--- src/rtl/sweep_controller_pkg.sv ---
// sweep_controller_pkg: shared constants, mode encodings, state enum and exponent helpers.
//   Holds MAX_EXP, EXP_W, the mode codes (mode 11 runs as single), the IDLE/RUN state
//   type, clamp_exp (limits an exponent to 0..MAX_EXP) and onehot (exponent to 16-bit frequency).
package sg_pkg;
    localparam int EXP_W   = 4;
    localparam int MAX_EXP = 13;
    localparam logic [1:0] MODE_SINGLE   = 2'b00;
    localparam logic [1:0] MODE_WRAP     = 2'b01;
    localparam logic [1:0] MODE_PINGPONG = 2'b10;
    typedef logic [EXP_W-1:0] exp_t;
    typedef enum logic {IDLE, RUN} state_t;
    function automatic exp_t clamp_exp(input exp_t e);
        return (e > EXP_W'(MAX_EXP)) ? EXP_W'(MAX_EXP) : e;
    endfunction
    function automatic logic [15:0] onehot(input exp_t e);
        return 16'd1 << e;
    endfunction
endpackage

--- src/rtl/sweep_controller_if.sv ---
// sweep_controller_if: control and generator-facing signals of the sweep controller.
//   master: drives start/stop pulses and sweep config, observes frequency/gen_on/busy/strobes.
//   slave : the controller side.
import sg_pkg::*;
interface sweep_controller_if #(parameter int DWELL_W = 16);
    logic               start;
    logic               stop;
    exp_t               exp_start;
    exp_t               exp_stop;
    logic [DWELL_W-1:0] dwell;
    logic [1:0]         mode;
    logic [15:0]        frequency;
    logic               gen_on;
    logic               busy;
    logic               step_strobe;
    logic               done;
    modport master (output start, stop, exp_start, exp_stop, dwell, mode,
                    input  frequency, gen_on, busy, step_strobe, done);
    modport slave  (input  start, stop, exp_start, exp_stop, dwell, mode,
                    output frequency, gen_on, busy, step_strobe, done);
endinterface

--- src/rtl/sweep_controller_tick_prescaler.sv ---
// tick_prescaler: emits a 1-cycle tick every DIV cycles, phase-aligned to the last clr.
//   clk, rst (sync, active-high), clr (restart count), tick (output pulse).
module tick_prescaler #(
    parameter int DIV = 100_000
) (
    input  logic clk,
    input  logic rst,
    input  logic clr,
    output logic tick
);
    localparam int CW = (DIV > 2) ? $clog2(DIV) : 1;
    logic [CW-1:0] cnt;
    // Tick is decoded from the count so the consumer acts on the DIV-th edge after clr.
    assign tick = (cnt == CW'(DIV - 1));
    always_ff @(posedge clk) begin
        if (rst || clr || tick) cnt <= '0;
        else                    cnt <= cnt + 1'b1;
    end
endmodule

--- src/rtl/sweep_controller.sv ---
// sweep_controller: steps signal_generator frequency through powers of two with a programmable dwell.
//   clk, rst (sync, active-high); bus (slave): start/stop pulses, exp_start/exp_stop/dwell/mode config,
//   frequency/gen_on to the generator, busy, step_strobe and done status. All outputs registered.
import sg_pkg::*;
module sweep_controller #(
    parameter int CLK_FREQ_HZ = 100_000_000,
    parameter int TICK_HZ     = 1000,
    parameter int DWELL_W     = 16
) (
    input  logic                clk,
    input  logic                rst,
    sweep_controller_if.slave   bus
);
    state_t             state;
    exp_t               cur, start_l, stop_l, hi, lo, nxt, es, ee;
    logic               up, tick, at_end, finish;
    logic [1:0]         mode_l;
    logic [DWELL_W-1:0] dwell_l, dcnt;
    tick_prescaler #(.DIV(CLK_FREQ_HZ / TICK_HZ)) u_pre (
        .clk  (clk),
        .rst  (rst),
        .clr  (bus.start),
        .tick (tick)
    );
    assign es = clamp_exp(bus.exp_start);
    assign ee = clamp_exp(bus.exp_stop);
    assign hi = (start_l > stop_l) ? start_l : stop_l;
    assign lo = (start_l > stop_l) ? stop_l : start_l;
    assign at_end = up ? (cur == hi) : (cur == lo);
    // Ping-pong flips direction at an endpoint and moves immediately; degenerate range holds.
    assign nxt = !at_end                ? (up ? cur + 1'b1 : cur - 1'b1) :
                 mode_l == MODE_WRAP    ? start_l :
                 hi == lo               ? cur :
                 up                     ? cur - 1'b1 : cur + 1'b1;
    assign finish = at_end && mode_l != MODE_WRAP && mode_l != MODE_PINGPONG;
    always_ff @(posedge clk) begin
        if (rst) begin
            state           <= IDLE;
            cur             <= '0;
            start_l         <= '0;
            stop_l          <= '0;
            up              <= 1'b1;
            mode_l          <= MODE_SINGLE;
            dwell_l         <= DWELL_W'(1);
            dcnt            <= '0;
            bus.frequency   <= 16'd1;
            bus.gen_on      <= 1'b0;
            bus.busy        <= 1'b0;
            bus.step_strobe <= 1'b0;
            bus.done        <= 1'b0;
        end else begin
            bus.step_strobe <= 1'b0;
            bus.done        <= 1'b0;
            if (bus.stop) begin
                state      <= IDLE;
                bus.gen_on <= 1'b0;
                bus.busy   <= 1'b0;
            end else if (bus.start) begin
                state           <= RUN;
                start_l         <= es;
                stop_l          <= ee;
                up              <= (ee >= es);
                mode_l          <= bus.mode;
                dwell_l         <= (bus.dwell == '0) ? DWELL_W'(1) : bus.dwell;
                dcnt            <= '0;
                cur             <= es;
                bus.frequency   <= onehot(es);
                bus.gen_on      <= 1'b1;
                bus.busy        <= 1'b1;
                bus.step_strobe <= 1'b1;
            end else if (state == RUN && tick) begin
                if (dcnt != dwell_l - 1'b1) begin
                    dcnt <= dcnt + 1'b1;
                end else begin
                    dcnt <= '0;
                    if (finish) begin
                        state      <= IDLE;
                        bus.gen_on <= 1'b0;
                        bus.busy   <= 1'b0;
                        bus.done   <= 1'b1;
                    end else begin
                        if (at_end && mode_l == MODE_PINGPONG) up <= ~up;
                        cur             <= nxt;
                        bus.frequency   <= onehot(nxt);
                        bus.step_strobe <= 1'b1;
                    end
                end
            end
        end
    end
endmodule
--- src/flat_wrapper.sv ---
// flat-port wrapper written by rule: the top's interface ports become plain ports
module sweep_controller_flat 
#(
    parameter int CLK_FREQ_HZ = 100_000_000,
    parameter int TICK_HZ     = 1000,
    parameter int DWELL_W     = 16
)
  (clk, rst, bus_start, bus_stop, bus_exp_start, bus_exp_stop, bus_dwell, bus_mode, bus_frequency, bus_gen_on, bus_busy, bus_step_strobe, bus_done);
  sweep_controller_if #(.DWELL_W(DWELL_W)) bus_i ();
  input  logic clk;
  input  logic rst;
  input wire logic [$bits(bus_i.start)-1:0] bus_start;
  input wire logic [$bits(bus_i.stop)-1:0] bus_stop;
  input wire logic [$bits(bus_i.exp_start)-1:0] bus_exp_start;
  input wire logic [$bits(bus_i.exp_stop)-1:0] bus_exp_stop;
  input wire logic [$bits(bus_i.dwell)-1:0] bus_dwell;
  input wire logic [$bits(bus_i.mode)-1:0] bus_mode;
  output wire logic [$bits(bus_i.frequency)-1:0] bus_frequency;
  output wire logic [$bits(bus_i.gen_on)-1:0] bus_gen_on;
  output wire logic [$bits(bus_i.busy)-1:0] bus_busy;
  output wire logic [$bits(bus_i.step_strobe)-1:0] bus_step_strobe;
  output wire logic [$bits(bus_i.done)-1:0] bus_done;
  assign bus_i.start = bus_start;
  assign bus_i.stop = bus_stop;
  assign bus_i.exp_start = bus_exp_start;
  assign bus_i.exp_stop = bus_exp_stop;
  assign bus_i.dwell = bus_dwell;
  assign bus_i.mode = bus_mode;
  assign bus_frequency = bus_i.frequency;
  assign bus_gen_on = bus_i.gen_on;
  assign bus_busy = bus_i.busy;
  assign bus_step_strobe = bus_i.step_strobe;
  assign bus_done = bus_i.done;
  sweep_controller #(.CLK_FREQ_HZ(CLK_FREQ_HZ), .TICK_HZ(TICK_HZ), .DWELL_W(DWELL_W)) u_core (.clk(clk), .rst(rst), .bus(bus_i));
endmodule
--- config.mk ---
export PLATFORM = asap7
export DESIGN_NAME = sweep_controller_flat
export DESIGN_NICKNAME = d
export VERILOG_FILES = /design/src/rtl/sweep_controller_pkg.sv /design/src/rtl/sweep_controller_if.sv /design/src/rtl/sweep_controller_tick_prescaler.sv /design/src/rtl/sweep_controller.sv /design/src/flat_wrapper.sv
export SDC_FILE = /design/constraint.sdc
export NUM_CORES = 1
export LEC_CHECK = 0
export BUFFER_PORTS_ARGS = -buffer_cell BUFx2_ASAP7_75t_R
export CORE_AREA = 1 1 12.7 12.9
export CORNER = BC
export CTS_BUF_LIST = BUFx4_ASAP7_75t_R
export DETAILED_ROUTE_END_ITERATION = 10
export DIE_AREA = 0 0 13.7 13.9
export PLACE_DENSITY_LB_ADDON = 0.15
export SYNTH_ARGS = -nofsm -noshare
export SYNTH_HDL_FRONTEND = slang
export SYNTH_HIERARCHICAL = 1
export SYNTH_MINIMUM_KEEP_SIZE = 0
export SYNTH_SLANG_ARGS = --single-unit
--- constraint.sdc ---
# times in ps, capacitances in fF
create_clock -name clk -period 380 [get_ports clk]
set_clock_uncertainty 20 [all_clocks]
set_input_delay 19 -clock clk [delete_from_list [all_inputs] [get_ports clk]]
set_output_delay 19 -clock clk [all_outputs]
set_load 0.5 [all_outputs]
==> impl_metrics.csv, run 1 <==
group,metric,value,unit
cells_and_area,final_core_utilization,64.2,%
cells_and_area,layout_common_cells,"BUFx2 (130), DFFHQNx1 (82), INVx1 (55), NAND2x1 (54), AND3x1 (44)",
timing,max_freq,2700,MHz
floorplan,die_y,13.9,µm
floorplan,dieArea,190,µm²
routing,vias,5433,
logic_synthesis,synth-seq-cells,83,
power_and_ir_drop,p_leak,56.5,nW
logic_synthesis,synth_nets,597,
routing,drt_wl_total,1420,µm
floorplan,die_w,13.7,µm
logic_synthesis,synthCells,567,
cells_and_area,insertedDiodeCount,0,
critical_path,worst_path_max_delay_cell,"DFFHQNx1",
placement,post-place-cells,697,
critical_path,start_kind,"flip-flop",
placement,dp.final_hpwl,1020,µm
placement,gp_congestion,0.555,
timing,finalSetupTns,0,ps
critical_path,setup.worst_path.class,"reg2reg",
global_route,grt_pass1_vias,5311,
routing,wl_per_cell,1.79,µm
routing,drt_iter0_markers,123,
logic_synthesis,synth_flop_cell,"DFFHQNx1",
global_route,grt_max_degree,35,
routing,viasPerCell,6.84,
placement,pre_cts_ws,8.11,ps
cts,clock_latency,50,ps
cts,clk_pin_slew,22,ps
critical_path,path_cells,"NAND2x1, OR5x1, NOR3x1, AND2x2, OAI21x1, OR2x2, OR4x1, OR4x2, OR4x1, OR3x1, OR3x1, NAND2x1, AND3x1",
cts,numCtsBuffers,9,
power_and_ir_drop,ir_drop,2.89,mV
global_route,grt_usage,9.35,%
logic_synthesis,ys_seq_area_share,33.0,%
routing,final_antenna_net_count,0,
timing,rsz0062_at_grt,"no",
logic_synthesis,async_flop_share,0,%
timing,period_share,97.3,%
critical_path,cpPeakStageDelay,43,ps
cells_and_area,finalNonFillerCells,794,
floorplan,row_count,43,
cells_and_area,layout_commonest_cell,"BUFx2",
timing,worst_slack,10.1,ps
cts,cts_tree,"built",
floorplan,ioPinCount,50,
global_route,grt_overflow_total,0,
cells_and_area,nNetsFinal,733,
floorplan,core_area,135,µm²
critical_path,path_buf_inv,0,
cts,cts_root_buf,"BUFx4",
run_status,status,"complete, no violations",
critical_path,crit_family,"simple AND/OR/NAND/NOR gates",
cells_and_area,layout-drive-gt1-share,45.3,%
critical_path,arrival,392,ps
worst_hold_path,min_path_type,"in2reg",
cells_and_area,syn2layout_area_growth,18.7,%
timing,hold_viol,0,
cts,cts_buffer_depth,2,
cts,clock-sinks,83,
logic_synthesis,synth_area,73.3,µm²
floorplan,start_util,54.1,%
power_and_ir_drop,power_density,9240,nW/µm²
flow_run,cap_violations,0,
routing,first_pass_iters,4,
timing,final.min_clock_period,370,ps
global_route,grt_pass1_wl,2380,µm
routing,route.detailed.drc,0,
power_and_ir_drop,p_total,0.804,mW
logic_synthesis,synth.distinct_cells,48,
critical_path,critPathMaxFanout,6,
timing,finalMaxSlewViolations,0,
logic_synthesis,synth.avg_cell_area,0.129,µm²
timing,relSlewSlack,60.3,%
cts,htreeDepth,3,
critical_path,required,402,ps
timing,setup_viol,0,
placement,io_buffers,49,
timing,worst_pin_slew,127,ps
critical_path,crit_path_end_kind,"flip-flop",
logic_synthesis,synth_warnings,34,
cts,cts_setup_buffers,0,
[worst paths after layout]
kind                            start                       end  slack (ps)  depth (start not counted)
min reg2reg  u_core/bus.frequency[11]  u_core/bus.frequency[11]          28                          2
min                      bus_dwell[0]         u_core/dwell_l[0]           3                          5
max reg2reg      u_core/u_pre/cnt[13]           u_core/dcnt[14]          10                         13
max              u_core/u_pre/cnt[13]           u_core/dcnt[14]          10                         13
[timing repair]
action / 4_1_cts / 5_1_grt
hold buffers: 80 / 1
gates resized for setup: 0 / 2
endpoints found under the hold margin: 34 / 1
endpoints found under the setup margin: 0 / 2
[flip-flops by register name (all words and copies together), names as in the netlist]
register / flops
u_core/start_l: 4
u_core/bus.step_strobe: 1
u_core/stop_l: 4
u_core/mode_l: 2
u_core/bus.done: 1
u_core/dcnt: 16
u_core/state: 1
u_core/dwell_l: 16
u_core/u_pre/cnt: 17
u_core/bus.frequency: 16
u_core/up: 1
u_core/cur: 4
[power by group]
| part | internal (mW) | switching, mW | leakage (nW) |
|---|---|---|---|
| Combinational | 0.125 | 0.111 | 41.7 |
| Sequential | 0.343 | 0.0174 | 13.5 |
| Clock | 0.0717 | 0.136 | 1.25 |
| Total | 0.540 | 0.264 | 56.5 |
[metrics by stage]
step | instance area (µm²) | hold slack [ps]
after floorplan | 73.3 | 5.81
after global placement | 79.0 | 22.0
after detailed placement | 79.0 | 22.1
after global routing | 87.0 | 2.00
after CTS | 86.9 | 0.432
final | 87.0 | 3.39
[cells by family after synthesis]
logic type      Yosys count  synth area share, %
compound gates          121                 19.7
xor+xnor                 46                 10.1
fa+ha+maj                 2                0.358
buf+inv                  88                 7.12
flops                    83                 33.0
simple gates            227                 29.7
[worst min-delay path, cell delays in order]
cell    delay, ps
BUFx2          10
BUFx2          12
BUFx2          12
OR3x1          18
AO21x1         15
[synth_stat cells (2+ instances only)]
cell type / instances / area share (%)
AND2x2: 28 / 3.3
AND2x4: 2 / 0.40
AND3x1: 44 / 5.3
AND4x1: 11 / 1.5
AND4x2: 2 / 0.32
AND5x1: 7 / 1.1
AO21x1: 29 / 3.5
AO221x1: 6 / 1.2
AO22x1: 3 / 0.54
AO32x1: 5 / 0.80
AOI21x1: 2 / 0.32
AOI221x1: 3 / 0.84
BUFx2: 23 / 2.3
BUFx3: 3 / 0.36
BUFx4f: 2 / 0.32
BUFx6f: 4 / 0.80
DFFHQNx1: 83 / 33
INVx1: 55 / 3.3
MAJx2: 2 / 0.36
NAND2x1: 54 / 6.4
NAND3x1: 3 / 0.66
NOR2x1: 13 / 1.6
NOR3x1: 3 / 0.66
OA211x2: 35 / 5.6
OA21x2: 7 / 0.97
OAI21x1: 13 / 2.1
OAI22x1: 11 / 2.2
OR2x2: 12 / 1.4
OR2x6: 2 / 0.48
OR3x1: 20 / 2.4
OR4x1: 12 / 1.7
OR5x1: 9 / 1.4
XNOR2x1: 2 / 0.48
XNOR2x2: 25 / 5.5
XOR2x2: 19 / 4.2
[per-layer routing]
metal / GRT usage (%) / up-vias / wire (µm)
M1: - / 2270 / -
M2: 19.7 / 2898 / 560
M3: 20.7 / 217 / 755
M4: 1.56 / 48 / 61
M5: 3.19 / 0 / 42
M6: 0 / 0 / 0
M7: 0 / - / 0
[cell type report]
class	instances	area, µm²
tap	86	2.51
clock inverter	7	1.12
multi-input combinational	396	43.9
inverter	56	2.46
clock buffer	9	0.919
sequential	83	24.2
fill	728	48.4
timing repair buffer	157	11.8
Note: power is estimated with default switching activity, not from simulation.
==> run 2: changes to the inputs <==
--- a/config.mk
+++ b/config.mk
@@ -6,12 +6,15 @@
 export NUM_CORES = 1
 export LEC_CHECK = 0
 export BUFFER_PORTS_ARGS = -buffer_cell BUFx2_ASAP7_75t_R
-export CORE_AREA = 1 1 12.7 12.9
+export CELL_PAD_IN_SITES_DETAIL_PLACEMENT = 1
+export CELL_PAD_IN_SITES_GLOBAL_PLACEMENT = 2
+export CORE_AREA = 1 1 15.2 15.4
 export CORNER = BC
 export CTS_BUF_LIST = BUFx4_ASAP7_75t_R
 export DETAILED_ROUTE_END_ITERATION = 10
-export DIE_AREA = 0 0 13.7 13.9
+export DIE_AREA = 0 0 16.2 16.4
 export PLACE_DENSITY_LB_ADDON = 0.15
+export RECOVER_POWER = 100
 export SYNTH_ARGS = -nofsm -noshare
 export SYNTH_HDL_FRONTEND = slang
 export SYNTH_HIERARCHICAL = 1
==> run 2 against run 1 <==
Compared with the run above:
- highest routed layer unchanged
- largest power group unchanged
- worst setup slack improved by 4.9 ps
- critical path type unchanged
- power grew 2.0%
- count of clock-buffer cells in the layout stayed put
- the flow now finishes with violations (hold timing)
- worst hold slack got worse by 3.4 ps
- register-to-register slack gained 5 ps
- largest cell class unchanged
- first-iteration DRC count is 14% lower
- maximum frequency grew 1.3%
- non-clock buffer count is 6 higher
- critical path depth shrank 2
==> impl_metrics.csv, run 2 (synthesis results as in run 1) <==
group,metric,value,unit
critical_path,rr_worst_depth,11,
worst_hold_path,min_path_type,"in2reg",
timing,worst_pin_slew,115,ps
placement,gp_congestion,0.567,
global_route,grt-busiest-layer,"M3",
cts,clk_pin_slew,23,ps
cells_and_area,syn2layout_area_growth,20.1,%
cells_and_area,layout_commonest_cell,"BUFx2",
global_route,grt_overflow_total,0,
critical_path,path_cells,"XNOR2x2, AND2x2, AO32x1, AO221x1, AO221x1, AOI22x1, AND4x1, NOR2x1, BUFx2, OAI22x1, AND2x2",
critical_path,crit_start,"u_core/start_l[3]",
cells_and_area,nNetsFinal,739,
routing,route.detailed.drc,0,
floorplan,die_y,16.4,µm
global_route,grt_max_degree,34,
cells_and_area,layout-drive-gt1-share,45.0,%
routing,wl_m4,77,µm
floorplan,row_count,53,
cts,clock-sinks,83,
power_and_ir_drop,power_density,9320,nW/µm²
timing,relSlewSlack,64.0,%
placement,post-place-cells,724,
run_status,violations,"hold timing",
run_status,status,"finished with violations",
critical_path,crit_path_end_kind,"flip-flop",
critical_path,r2r_end,"u_core/bus.frequency[13]",
worst_hold_path,min_to,"u_core/dwell_l[0]",
critical_path,arrival,388,ps
cts,cts_setup_buffers,0,
timing,rsz0062_at_grt,"no",
routing,wl_m2,661,µm
cts,cts_root_buf,"BUFx4",
routing,drt_wl_total,1670,µm
global_route,grt_util_m3,17.9,%
power_and_ir_drop,p_leak,56.9,nW
cts,cts_tree,"built",
cts,ctsResizeCount,0,
timing,max_freq,2740,MHz
critical_path,cpPeakStageDelay,51,ps
routing,wl_per_cell,2.04,µm
critical_path,path_buf_inv,1,
timing,final.min_clock_period,365,ps
cells_and_area,largest-register,"u_core/u_pre/cnt",
routing,drt_iter0_markers,106,
critical_path,setup.worst_path.class,"reg2reg",
routing,vias,5557,
cells_and_area,postLayoutCellArea,88.1,µm²
global_route,use_m2,16.0,%
critical_path,worst_path_max_delay_cell,"DFFHQNx1",
timing,fin_hold_ws,-0.0404,ps
floorplan,die_w,16.2,µm
routing,final_antenna_net_count,0,
cells_and_area,final_core_utilization,43.5,%
timing,setup_viol,0,
floorplan,core_area,202,µm²
placement,dpl_cell_area,80.2,µm²
critical_path,required,403,ps
floorplan,start_util,36.2,%
critical_path,critPathMaxFanout,12,
flow_run,cap_violations,0,
power_and_ir_drop,ir_drop,2.02,mV
placement,io_buffers,49,
worst_hold_path,hp-start,"rst",
cells_and_area,largest_register_ffs,17,
cells_and_area,insertedDiodeCount,0,
cts,cts_buffer_depth,2,
cts,cts_hold_buf,80,
routing,wl_m3,899,µm
cts,numCtsBuffers,9,
critical_path,timing.rr.start,"u_core/start_l[3]",
routing,viasPerCell,6.78,
cts,clock_latency,51,ps
floorplan,ioPinCount,50,
global_route,m4_usage,1.92,%
global_route,grt_pass1_vias,5496,
global_route,grt_usage,7.82,%
cts,htreeDepth,3,
timing,hold_viol,1,
timing,finalMaxSlewViolations,0,
placement,dp.final_hpwl,1230,µm
routing,first_pass_iters,4,
global_route,grt_pass1_wl,2670,µm
cells_and_area,finalNonFillerCells,820,
floorplan,dieArea,266,µm²
critical_path,reg2reg_slack,15,ps
cells_and_area,layout_common_cells,"BUFx2 (137), DFFHQNx1 (82), INVx1 (56), NAND2x1 (54), AND3x1 (44)",
critical_path,crit_family,"compound AO/OA/AOI/OAI gates",
worst_hold_path,min_path_cells,4,
timing,period_share,96.1,%
critical_path,start_kind,"flip-flop",
## run 2: area by class of cell
cell class,instances,area [µm²]
inverters,56,2.45
repair buffers,163,12.3
flip-flops and latches,83,24.2
fillers,1355,114
multi-input cells,396,43.7
well taps,106,3.09
clock buffers,9,0.919
clock inverters,7,1.44
## run 2: per-layer routing
layer	vias to the layer above	part of all wire (%)
M1	2282	-
M2	3081	40
M3	159	54
M4	35	4.6
M5	0	2.0
M6	0	0
M7	-	0
## run 2: where the power goes
part / switching [mW] / total [mW] / internal (mW)
registers: 0.0157 / 0.359 / 0.343
logic: 0.116 / 0.242 / 0.126
clock network: 0.145 / 0.220 / 0.0752
## run 2: worst max path at each step
stage	slack, ps	to	depth (start not counted)
floorplan	-5	u_core/dcnt[15]	13
CTS	15	u_core/dcnt[15]	13
finish	15	u_core/bus.frequency[13]	11
global route	5	u_core/bus.frequency[0]	11
detailed placement	13	u_core/dcnt[15]	13
global placement	16	u_core/dcnt[15]	13
## run 2: tightest hold or removal path: stages
cell and delay (ps):
BUFx2 10, BUFx2 14, BUFx2 22, AO21x1 16
## run 2: stage by stage
stage               setup TNS, ps  total power [mW]  setup slack (ps)
detailed placement              0             0.596              12.6
global route                    0             0.845              5.36
CTS                             0             0.826              14.9
floorplan                   -8.82             0.564             -4.71
finish                          0             0.821              15.0
global placement                0             0.594              16.1
==> run 3: changes to the inputs <==
--- a/config.mk
+++ b/config.mk
@@ -5,7 +5,8 @@
 export SDC_FILE = /design/constraint.sdc
 export NUM_CORES = 1
 export LEC_CHECK = 0
-export BUFFER_PORTS_ARGS = -buffer_cell BUFx2_ASAP7_75t_R
+export ABC_CLOCK_PERIOD_IN_PS = 380
+export BUFFER_PORTS_ARGS = -buffer_cell BUFx3_ASAP7_75t_R
 export CELL_PAD_IN_SITES_DETAIL_PLACEMENT = 1
 export CELL_PAD_IN_SITES_GLOBAL_PLACEMENT = 2
 export CORE_AREA = 1 1 15.2 15.4
==> run 3 against run 2 <==
Compared with the run above:
- the run now ends clean
- non-clock buffer count rose by 1
- worst setup slack improved by 1.2 ps
- count of clock-buffer cells in the layout unchanged
- critical path depth is the same
- core utilization decreased by 0.086 points
==> impl_metrics.csv, run 3 (synthesis results as in run 1) <==
group,metric,value,unit
routing,viasPerCell,6.67,
cts,cts_buffer_depth,2,
worst_hold_path,min_to,"u_core/stop_l[1]",
critical_path,worst_path_max_delay_cell,"DFFHQNx1",
critical_path,rr_worst_depth,11,
flow_run,cap_violations,0,
cts,cts_hold_buf,82,
cells_and_area,syn2layout_area_growth,19.9,%
routing,first_pass_iters,4,
critical_path,timing.rr.start,"u_core/start_l[3]",
timing,max_freq,2750,MHz
cells_and_area,layout_common_cells,"BUFx2 (109), DFFHQNx1 (82), INVx1 (56), BUFx3 (55), NAND2x1 (54)",
cts,clk_pin_slew,23,ps
critical_path,cpPeakStageDelay,51,ps
critical_path,r2r_end,"u_core/bus.frequency[0]",
timing,period_share,95.7,%
cells_and_area,multi_input_comb_area,43.6,µm²
cts,clock-sinks,83,
timing,final.min_clock_period,364,ps
floorplan,row_count,53,
placement,dpl_cell_area,80.8,µm²
critical_path,reg2reg_slack,16,ps
timing,fin_hold_ws,3.11,ps
cells_and_area,postLayoutCellArea,87.9,µm²
cells_and_area,fillers,1329,
timing,finalMaxSlewViolations,0,
floorplan,start_util,36.2,%
routing,drt_wl_total,1660,µm
routing,vias,5474,
timing,relSlewSlack,56.4,%
routing,drt_iter0_markers,110,
critical_path,path_buf_inv,0,
power_and_ir_drop,ir_drop,2.13,mV
global_route,grt_usage,7.83,%
cts,cts_root_buf,"BUFx4",
floorplan,die_y,16.4,µm
cells_and_area,ff_latch_area,24.2,µm²
timing,setup_viol,0,
timing,hold_viol,0,
floorplan,die_w,16.2,µm
cells_and_area,largest_register_ffs,17,
cts,htreeDepth,3,
cells_and_area,insertedDiodeCount,0,
worst_hold_path,min_path_cells,5,
power_and_ir_drop,p_total,0.805,mW
timing,finalSetupTns,0,ps
critical_path,crit_path_frequent_cell,"AO221x1",
cts,numCtsBuffers,9,
cells_and_area,layout_commonest_cell,"BUFx2",
timing,worst_pin_slew,139,ps
critical_path,arrival,385,ps
critical_path,setup.worst_path.class,"reg2reg",
critical_path,start_kind,"flip-flop",
critical_path,crit_path_end_kind,"flip-flop",
cts,cts_setup_buffers,0,
placement,dp.final_hpwl,1240,µm
worst_hold_path,hp-start,"rst",
cts,cts_tree,"built",
critical_path,required,402,ps
global_route,grt_pass1_vias,5432,
floorplan,ioPinCount,50,
cells_and_area,layout-drive-gt1-share,45.0,%
cells_and_area,largest-register,"u_core/u_pre/cnt",
routing,route.detailed.drc,0,
timing,rsz0062_at_grt,"no",
placement,io_buffers,49,
timing,worst_slack,16.2,ps
routing,final_antenna_net_count,0,
cts,ctsResizeCount,0,
critical_path,critPathMaxFanout,7,
placement,pre_cts_ws,14.2,ps
cells_and_area,nNetsFinal,740,
global_route,grt_overflow_total,0,
routing,wl_per_cell,2.02,µm
floorplan,core_area,202,µm²
critical_path,crit_family,"compound AO/OA/AOI/OAI gates",
critical_path,path_cells,"XNOR2x2, AND2x2, AO32x1, AO221x1, AO221x1, AOI22x1, NAND3x1, AO221x1, OR2x6, OR4x1, NAND2x1",
placement,gp_congestion,0.564,
floorplan,dieArea,266,µm²
power_and_ir_drop,power_density,9160,nW/µm²
global_route,grt_pass1_wl,2670,µm
power_and_ir_drop,p_leak,57.2,nW
worst_hold_path,min_path_type,"in2reg",
run_status,status,"complete, no violations",
global_route,grt_max_degree,44,
cts,clock_latency,49,ps
==> run 3: changes by cell type in the layout (fill, tap and decap cells not counted) <==
| cell | previous run | this run |
|---|---|---|
| INVx4 | 1 | 0 |
| CKINVDCx5p33 | 2 | 0 |
| BUFx3 | 26 | 55 |
| INVx8 | 1 | 0 |
| INVx2 | 0 | 2 |
| INVx3 | 0 | 1 |
| BUFx2 | 137 | 109 |
| INVx5 | 1 | 2 |
| OR2x2 | 12 | 13 |
| OR2x6 | 2 | 1 |
==> run 3: power by group <==
part           internal, mW  switching (mW)  total (mW)  leakage, nW
combinational         0.128           0.115       0.243         42.5
clock                0.0702           0.133       0.203         1.18
sequential            0.343          0.0157       0.359         13.5
total                 0.542           0.264       0.805         57.2
==> run 3: worst min-delay path: stages <==
cell and delay, ps:
BUFx2 10, BUFx3 13, BUFx2 22, NOR2x1 11, BUFx2 12
==> run 3: stage by stage <==
stage	util [%]	cells
6_report	43.4	821
2_1_floorplan	-	567
4_1_cts	43.8	821
5_1_grt	43.4	821
3_5_place_dp	39.9	723
3_3_place_gp	39.9	723
==> run 3: cell type report <==
| cell class | instances | area share [%] |
|---|---|---|
| Multi-Input combinational cell | 396 | 49.6 |
| Clock buffer | 9 | 1.05 |
| Tap cell | 106 | 3.52 |
| Timing Repair Buffer | 164 | 14.5 |
| Clock inverter | 7 | 0.979 |
| Sequential cell | 83 | 27.6 |
| Inverter | 56 | 2.79 |
==> run 3: how the worst max path moves through the flow <==
stage	startpoint	end	slack (ps)	cells after the start
finish	u_core/start_l[3]	u_core/bus.frequency[0]	16	11
global route	u_core/dwell_l[4]	u_core/bus.frequency[4]	5	11
CTS	u_core/u_pre/cnt[12]	u_core/dcnt[15]	17	13
detailed placement	u_core/u_pre/cnt[12]	u_core/dcnt[15]	14	13
global placement	u_core/u_pre/cnt[12]	u_core/dcnt[15]	16	13
floorplan	u_core/u_pre/cnt[0]	u_core/dcnt[15]	-5	13
==> run 3: per-layer routing <==
metal  GRT usage (%)  wire length (µm)  up-vias
M7                 0                 0        -
M6                 0                 0        0
M5              1.97                40        0
M4              2.02                67       39
M3              17.4               885      131
M2              16.3               666     3021
M1                 -                 -     2283
